`config.mk`:
```
export PLATFORM = asap7
export DESIGN_NAME = u_dispatcher
export DESIGN_NICKNAME = d
export VERILOG_FILES = /design/src/rtl/u_dispatcher.sv
export SDC_FILE = /design/constraint.sdc
export NUM_CORES = 1
export LEC_CHECK = 0
export ABC_AREA = 1
export BUFFER_PORTS_ARGS = -buffer_cell BUFx2_ASAP7_75t_R
export CORE_UTILIZATION = 40
export CORNER = WC
export DETAILED_ROUTE_END_ITERATION = 8
export GPL_TIMING_DRIVEN = 0
export SYNTH_ARGS = -nofsm -noshare
export SYNTH_HDL_FRONTEND = slang
export SYNTH_SLANG_ARGS = --single-unit
export TNS_END_PERCENT = 5
```
`constraint.sdc`:
```
# times in ps, capacitances in fF
create_clock -name clk -period 1270 [get_ports clk]
set_clock_uncertainty 5 [all_clocks]
set_input_delay 63.5 -clock clk [delete_from_list [all_inputs] [get_ports clk]]
set_output_delay 63.5 -clock clk [all_outputs]
set_load 2 [all_outputs]
```
`src/rtl/u_dispatcher.sv`:
```
// rtl/u_dispatcher.sv - in-order ID-stage issue controller with WFI/HALT handling and perf counters
module u_dispatcher #(
    parameter int CNT_WIDTH = 32
) (
    input  logic                 clk,
    input  logic                 rst_n,
    input  logic                 instBuffer_dispatcher_inst_vld,
    input  logic                 idu_dispatcher_stall_vld,
    input  logic                 idu_dispatcher_wfi_vld,
    input  logic                 idu_dispatcher_exception_illegal_inst,
    input  logic                 idu_dispatcher_rd_vld,
    input  logic                 idu_dispatcher_dmem_load,
    input  logic                 iex_dispatcher_flush,
    input  logic                 irq_dispatcher_wakeup,
    output logic                 dispatcher_instBuffer_pop,
    output logic                 dispatcher_ifu_pc_hold,
    output logic                 dispatcher_iex_pipe_vld,
    output logic                 dispatcher_iex_rd_vld,
    output logic                 dispatcher_iex_is_load,
    output logic                 dispatcher_wfi_sleep,
    output logic                 dispatcher_exception_vld,
    output logic [CNT_WIDTH-1:0] dispatcher_perf_issue_cnt,
    output logic [CNT_WIDTH-1:0] dispatcher_perf_stall_cnt
);

    typedef enum logic [1:0] {
        ST_RUN  = 2'd0,
        ST_WFI  = 2'd1,
        ST_HALT = 2'd2
    } state_t;

    state_t state;
    state_t next_state;
    logic   pop;
    logic   pc_hold;
    logic   issue;
    logic   stall_evt;

    always_comb begin
        next_state = state;
        pop        = 1'b0;
        pc_hold    = 1'b1;
        issue      = 1'b0;
        stall_evt  = 1'b0;
        case (state)
            ST_RUN: begin
                // A flush discards the wrong-path instruction regardless of its decode.
                if (iex_dispatcher_flush) begin
                    pop = instBuffer_dispatcher_inst_vld;
                end else if (!instBuffer_dispatcher_inst_vld) begin
                    pop = 1'b0;
                end else if (idu_dispatcher_exception_illegal_inst) begin
                    next_state = ST_HALT;
                end else if (idu_dispatcher_stall_vld) begin
                    stall_evt = 1'b1;
                end else if (idu_dispatcher_wfi_vld) begin
                    pop        = 1'b1;
                    next_state = ST_WFI;
                end else begin
                    pop   = 1'b1;
                    issue = 1'b1;
                end
                pc_hold = instBuffer_dispatcher_inst_vld & ~pop;
            end
            ST_WFI: begin
                if (irq_dispatcher_wakeup) begin
                    next_state = ST_RUN;
                end
            end
            ST_HALT: begin
                next_state = ST_HALT;
            end
            default: begin
                next_state = ST_RUN;
            end
        endcase
    end

    assign dispatcher_instBuffer_pop = pop;
    assign dispatcher_ifu_pc_hold    = pc_hold;

    always_ff @(posedge clk) begin
        if (!rst_n) begin
            state                     <= ST_RUN;
            dispatcher_iex_pipe_vld   <= 1'b0;
            dispatcher_iex_rd_vld     <= 1'b0;
            dispatcher_iex_is_load    <= 1'b0;
            dispatcher_wfi_sleep      <= 1'b0;
            dispatcher_exception_vld  <= 1'b0;
            dispatcher_perf_issue_cnt <= '0;
            dispatcher_perf_stall_cnt <= '0;
        end else begin
            state                    <= next_state;
            dispatcher_iex_pipe_vld  <= issue;
            dispatcher_iex_rd_vld    <= issue & idu_dispatcher_rd_vld;
            dispatcher_iex_is_load   <= issue & idu_dispatcher_dmem_load;
            dispatcher_wfi_sleep     <= (next_state == ST_WFI);
            dispatcher_exception_vld <= (next_state == ST_HALT);
            if (issue && (dispatcher_perf_issue_cnt != {CNT_WIDTH{1'b1}})) begin
                dispatcher_perf_issue_cnt <= dispatcher_perf_issue_cnt + 1'b1;
            end
            if (stall_evt && (dispatcher_perf_stall_cnt != {CNT_WIDTH{1'b1}})) begin
                dispatcher_perf_stall_cnt <= dispatcher_perf_stall_cnt + 1'b1;
            end
        end
    end

endmodule

```
==> summary.txt, run 1 <==
Row count = 53
Critical Path Start Type = flop
First-pass GRT wire length = 2.948 mm
Critical path fanouts, max = 10
Multi-input logic area = 57.50 sq um
Post-synthesis simple-gate area fraction = 0.4660
Detailed placement HPWL = 1.539 mm
Min-Delay Endpoint = dispatcher_iex_pipe_vld
Post-cts repair resize count = 0
Drt first pass iters = 4
R2r startpoint = dispatcher_perf_stall_cnt[8]
IO Pins = 81
Max capacitance violation total = 0
Peak VDD IR = 484.1 uV
Clk buf depth = 2
Critical path arrival = 571 ps
Post-route ant nets = 0
Top cells by area in the synthesized netlist = DFFHQNx1, NOR2x1, NAND2x1
Grt M3 use = 0.1803
Cell Pwr Density = 1109 nW/um^2
M2 usage = 0.1802
CP top delay family = simple AND/OR/NAND/NOR gates
Min-delay src = rst_n
Hold Crit Class = in -> reg
Hold_buf cts = 2
Post-synth top area share = 0.2374
Initial Util = 0.4077
Largest net degree at the start of global routing = 12
Grt peak-use layer = M3
Skew-Pair Late Insertion Delay = 95 ps
LEAKAGE = 1.208 uW
Area fraction in compound gates after synthesis = 0.1841
Clk sink count = 69
Tmin final = 509.4 ps
CTS Buf Count = 9
Yosys top cell by area = DFFHQNx1
Htree depth = 3
Reg2Reg Depth = 9
# setup viols final = 0
Filler instances = 1158
Placer Congestion = 0.5641
# Post-CTS Setup Buffers = 0
Least-Margin Pin Slew = 138.4 ps
Synth Register Bits = 69
RSZ-0062 raised after global routing = false
DRT Wirelength = 1.868 mm
Number of diodes = 0
Status = finished, final reports clean
Main combinational cell family by area after synthesis = simple AND/OR/NAND/NOR gates
Buffers and inverters on the worst path = 2
Cell count after placement = 922
Die extent in y = 16.56 microns
GRT overflow = 0
Die W = 16.56 microns
Reg area = 20.12 sq um
1st-iter DRT viols = 54
NumNets Final = 839
Placeable Area = 207.9 sq um
Vias in the first global route = 5955
Layout area overhead = 13.47%
CP max stage delay = 125 ps
Vias per Instance = 6.360
Synth Warn # = 1
Final Hold Viols = 0
Drc violations = 0
Pins Over Slew Limit = 0
Adder-cell share of the synthesized area = 0
Layout Cells excl Fill = 939
Critical path class = reg -> reg
Worst R2R End = dispatcher_perf_stall_cnt[29]
XOR/XNOR Fraction of Synth Area = 0.02838
GR Util M4 = 0.01984
CTS tree = done
Synth cell types = 30
GRT Overall Usage = 0.08327
Syn Area/Cell = 0.1152 sq um
R2R Setup Slk = 761 ps
Mapped cell area = 84.75 sq um
WL per Instance = 1.989 microns
DIE AREA = 274.1 sq um
Cell Chain, Critical Path = NOR2x2 > NAND2x2 > NOR2x1 > NAND2x2 > OAI21x1 > INVx4 > BUFx12f > OAI21x1 > AOI21x1
IO Port Bufs = 80
Headroom to the max-slew limit = 0.5674
Clock slew at reported path FFs = 35 ps
Share of cells above drive strength 1 = 0.2785
CP endpoint kind = flop
Root Buffer Master = BUFx4
CP max stage cell = DFFHQNx1
Hold depth = 3
Vias after detailed routing = 5972
Post-synthesis sequential area ratio = 0.2374
Post-Syn Nets = 746
Critical Path Start = dispatcher_perf_stall_cnt[8]
Setup Total Neg Slack = 0 ps
CP required = 1332 ps
Fin crit share = 0.4011
Synth Instances = 736
Fmax achieved = 1963 MHz
kinds of logic after synthesis:
| family | count (synthesis) |
|---|---|
| AND/OR/NAND/NOR | 403 |
| AO/OA/AOI/OAI | 136 |
| buffers and inverters | 113 |
| flip-flops | 69 |
| XOR/XNOR | 15 |
cell usage after synthesis (all sizes together):
cell	instances
AND2	42
AND3	6
AND4	2
AO21	11
AO32	2
AOI21	77
AOI211	2
BUF	18
DFFHQN	69
INV	95
NAND2	169
NAND3	3
NOR2	157
NOR3	22
OA21	4
OAI21	40
OR2	1
OR3	1
XOR2	15
power by group:
group | internal (uW) | leakage, uW | switching [uW] | total, uW
registers | 50.7 | 0.173 | 0.376 | 51.2
clock network | 28.2 | 0.0446 | 19.4 | 47.7
logic | 2.55 | 0.990 | 4.19 | 7.73
total | 81.5 | 1.21 | 24.0 | 107
worst max path at each step:
stage,end,slack [ps],cells past startpoint
final,dispatcher_perf_stall_cnt[29],761,9
after global routing,dispatcher_perf_stall_cnt[29],739,9
after CTS,dispatcher_perf_stall_cnt[23],762,9
after detailed placement,dispatcher_perf_stall_cnt[23],770,9
after global placement,dispatcher_perf_stall_cnt[20],770,9
after floorplan,dispatcher_perf_stall_cnt[23],825,9
state kept, by name, indices dropped and copies added (netlist names):
name                       cells
dispatcher_iex_is_load         1
dispatcher_iex_pipe_vld        1
dispatcher_exception_vld       1
state                          1
dispatcher_perf_stall_cnt     32
dispatcher_iex_rd_vld          1
dispatcher_perf_issue_cnt     32
stage by stage:
| step | utilization | setup WS [ps] | power (uW) | hold WS, ps | area (sq um) |
|---|---|---|---|---|---|
| detailed placement | 0.4507 | 769.7 | 61.04 | 83.75 | 93.68 |
| global route | 0.4627 | 739.3 | 109.3 | 10.34 | 96.17 |
| floorplan | - | 825.1 | 59.22 | 69.43 | 84.75 |
| CTS | 0.4627 | 761.7 | 107.3 | 8.901 | 96.17 |
| finish | 0.4627 | 760.6 | 106.6 | 11.57 | 96.17 |
| global placement | 0.4507 | 769.7 | 60.98 | 81.28 | 93.68 |
layer usage:
| layer | up-vias | wire length, microns | share of wire |
|---|---|---|---|
| M1 | 2461 | - | - |
| M2 | 3234 | 740 | 0.40 |
| M3 | 230 | 967 | 0.52 |
| M4 | 47 | 117 | 0.063 |
| M5 | 0 | 43 | 0.023 |
| M6 | 0 | 0 | 0 |
| M7 | - | 0 | 0 |
worst min-delay path, delay by kind of cell:
family                 cells  cell delay, ps
AND/OR/NAND/NOR            1              23
buffers and inverters      2              43
final cells by class:
| class | instances | area share |
|---|---|---|
| clock buffer | 15 | 0.02441 |
| inverter | 95 | 0.04730 |
| timing repair buffer | 82 | 0.06216 |
| sequential | 69 | 0.2092 |
| multi-input combinational | 554 | 0.5979 |
| buffer | 18 | 0.02683 |
| tap | 106 | 0.03214 |
cells in the final DEF (no fill, tap or decap), drive strengths merged:
cell and instances:
AND2 42, BUF 115, INV 95, XOR2 15, OAI21 40, AOI21 77
OR2 1, OA21 4, NOR2 157, DFFHQN 69, AND4 2, AO32 2
AO21 11, AOI211 2, OR3 1, NOR3 22, AND3 6, NAND2 169
NAND3 3
(Power assumes the default switching activity.)
==> run 2: changes to the inputs <==
==> constraint.sdc (replaced) <==
# times in ps, capacitances in fF
create_clock -name clk -period 470 [get_ports clk]
set_clock_uncertainty 5 [all_clocks]
set_input_delay 23.5 -clock clk [delete_from_list [all_inputs] [get_ports clk]]
set_output_delay 23.5 -clock clk [all_outputs]
set_load 2 [all_outputs]
==> run 2 against run 1 <==
- cell area grew 4.5%
- register-to-register slack lost 740 ps
- non-clock buffer count grew 53
- critical path type unchanged
- die area is the same
- clock power grew to 2.7 times the previous value
- largest power group unchanged
- largest cell class unchanged
==> summary.txt, run 2 (synthesis results as in run 1) <==
Clk buf depth = 2
Clock slew at reported path FFs = 33 ps
Drc violations = 0
NumNets Final = 892
Critical path class = reg -> reg
Critical path arrival = 536 ps
Setup WS post-layout = 15.91 ps
GRT Overall Usage = 0.08568
Most common cell after layout, fill and taps aside = NOR2x1
DR top layer = M5
Placeable Area = 207.9 sq um
CP required = 552 ps
Buffers and inverters on the worst path = 3
Pins Over Slew Limit = 0
Critical path fanouts, max = 10
Vias after detailed routing = 6174
Clk sink count = 69
CP max stage cell = DFFHQNx1
Critical Path Start Type = flop
Layout Cells excl Fill = 992
Fin util = 0.4837
Cell count after placement = 922
Layout area overhead = 18.63%
Share of cells above drive strength 1 = 0.3296
CTS tree = done
Routed length on M4 = 139 microns
Htree depth = 3
GRT overflow = 0
1st-iter DRT viols = 40
Largest net degree at the start of global routing = 12
CP endpoint kind = flop
Hold Crit Class = in -> reg
Filler instances = 1172
Tmin final = 454.1 ps
IO Port Bufs = 80
Status = finished, final reports clean
DRT Wirelength = 1.939 mm
Die extent in y = 16.56 microns
Root Buffer Master = BUFx4
Placer Congestion = 0.5641
Max capacitance violation total = 0
Vias per Instance = 6.224
RSZ-0062 raised after global routing = true
First-pass GRT wire length = 3.026 mm
Reg area = 20.12 sq um
Wire length on M2 = 741 microns
CP top delay family = simple AND/OR/NAND/NOR gates
Least-Margin Pin Slew = 117.3 ps
Row count = 53
Initial Util = 0.4077
Post-route ant nets = 0
Pre-CTS setup slack = -30.29 ps
Placement Cell Area = 93.68 sq um
Number of diodes = 0
Cell Pwr Density = 2858 nW/um^2
# setup viols final = 0
Vias in the first global route = 6108
Detailed placement HPWL = 1.539 mm
Die W = 16.56 microns
Drt first pass iters = 3
Cell Chain, Critical Path = NOR2x2 > NAND2x2 > NOR2x2 > AND2x4 > AOI21x1 > BUFx10 > INVx11 > BUFx12f > NAND2x2 > AOI21x1
Multi-input logic area = 57.97 sq um
Post-route cell area = 100.5 sq um
CTS Buf Count = 9
IO Pins = 81
Fmax achieved = 2202 MHz
Fin crit share = 0.9661
Total power = 287.4 uW
Final Hold Viols = 0
Skew-Pair Late Insertion Delay = 93 ps
Biggest registers after layout = dispatcher_perf_issue_cnt x32, dispatcher_perf_stall_cnt x32
Headroom to the max-slew limit = 0.6333
WL per Instance = 1.955 microns
M3 wire length = 1.015 mm
Peak VDD IR = 1305 uV
CP max stage delay = 98 ps
DIE AREA = 274.1 sq um
Most frequent cells in the layout = NOR2x1, BUFx2, NAND2x1
LEAKAGE = 1.296 uW
-- run 2: changes by cell type in the layout (fill, tap and decap cells not counted), moves of 2 or more --
cell     before  now
BUFx2        89  141
NAND2x1     138  136
NAND2x2      31   33
NOR2x1      148  143
NOR2x2        9   14
-- run 2: final timing paths --
kind / slack [ps] / from / cells after the start / end
setup / recovery: 16 / dispatcher_perf_issue_cnt[1] / 10 / dispatcher_perf_issue_cnt[21]
hold reg to reg: 83 / dispatcher_perf_stall_cnt[31] / 1 / dispatcher_perf_stall_cnt[31]
setup reg to reg: 16 / dispatcher_perf_issue_cnt[1] / 10 / dispatcher_perf_issue_cnt[21]
hold / removal: 21 / irq_dispatcher_wakeup / 5 / state[0]
-- run 2: timing repair --
action                                  in CTS  in global routing
pin swaps                                    1                  4
hold buffers                                13                  0
setup buffers                               19                 23
endpoints found under the hold margin        5                  0
gates resized for setup                      0                  9
endpoints found under the setup margin      45                 41
-- run 2: per-layer routing --
layer / vias up / GRT usage
M7: - / 0
M6: 0 / 0
M5: 0 / 0.02083
M4: 47 / 0.02026
M3: 240 / 0.1868
M2: 3320 / 0.1847
M1: 2567 / -
-- run 2: per-stage QoR --
step	setup TNS, ps	hold slack [ps]
CTS	0	14.92
detailed placement	-438.7	55.75
finish	0	20.63
floorplan	0	29.43
global placement	-361.8	55.32
global route	-11.47	13.62
-- run 2: tightest hold or removal path, delay by kind of cell --
family                 cells  cell delay, ps
buffers and inverters      3              55
AOI/OAI and AO/OA          1              35
and+or+nand+nor            1              27
-- run 2: report_power, final --
group	switching [uW]	leakage [uW]	internal, uW
registers	0.658	0.173	137
clock network	51.8	0.0446	76.2
logic	12.1	1.08	8.22
-- run 2: final cells by class --
cell class / instances / share of cell area
inverter: 95 / 0.04524
sequential: 69 / 0.2001
multi-input combinational: 554 / 0.5766
buffer: 18 / 0.02596
tap: 106 / 0.03074
timing repair buffer: 135 / 0.09803
clock buffer: 15 / 0.02335
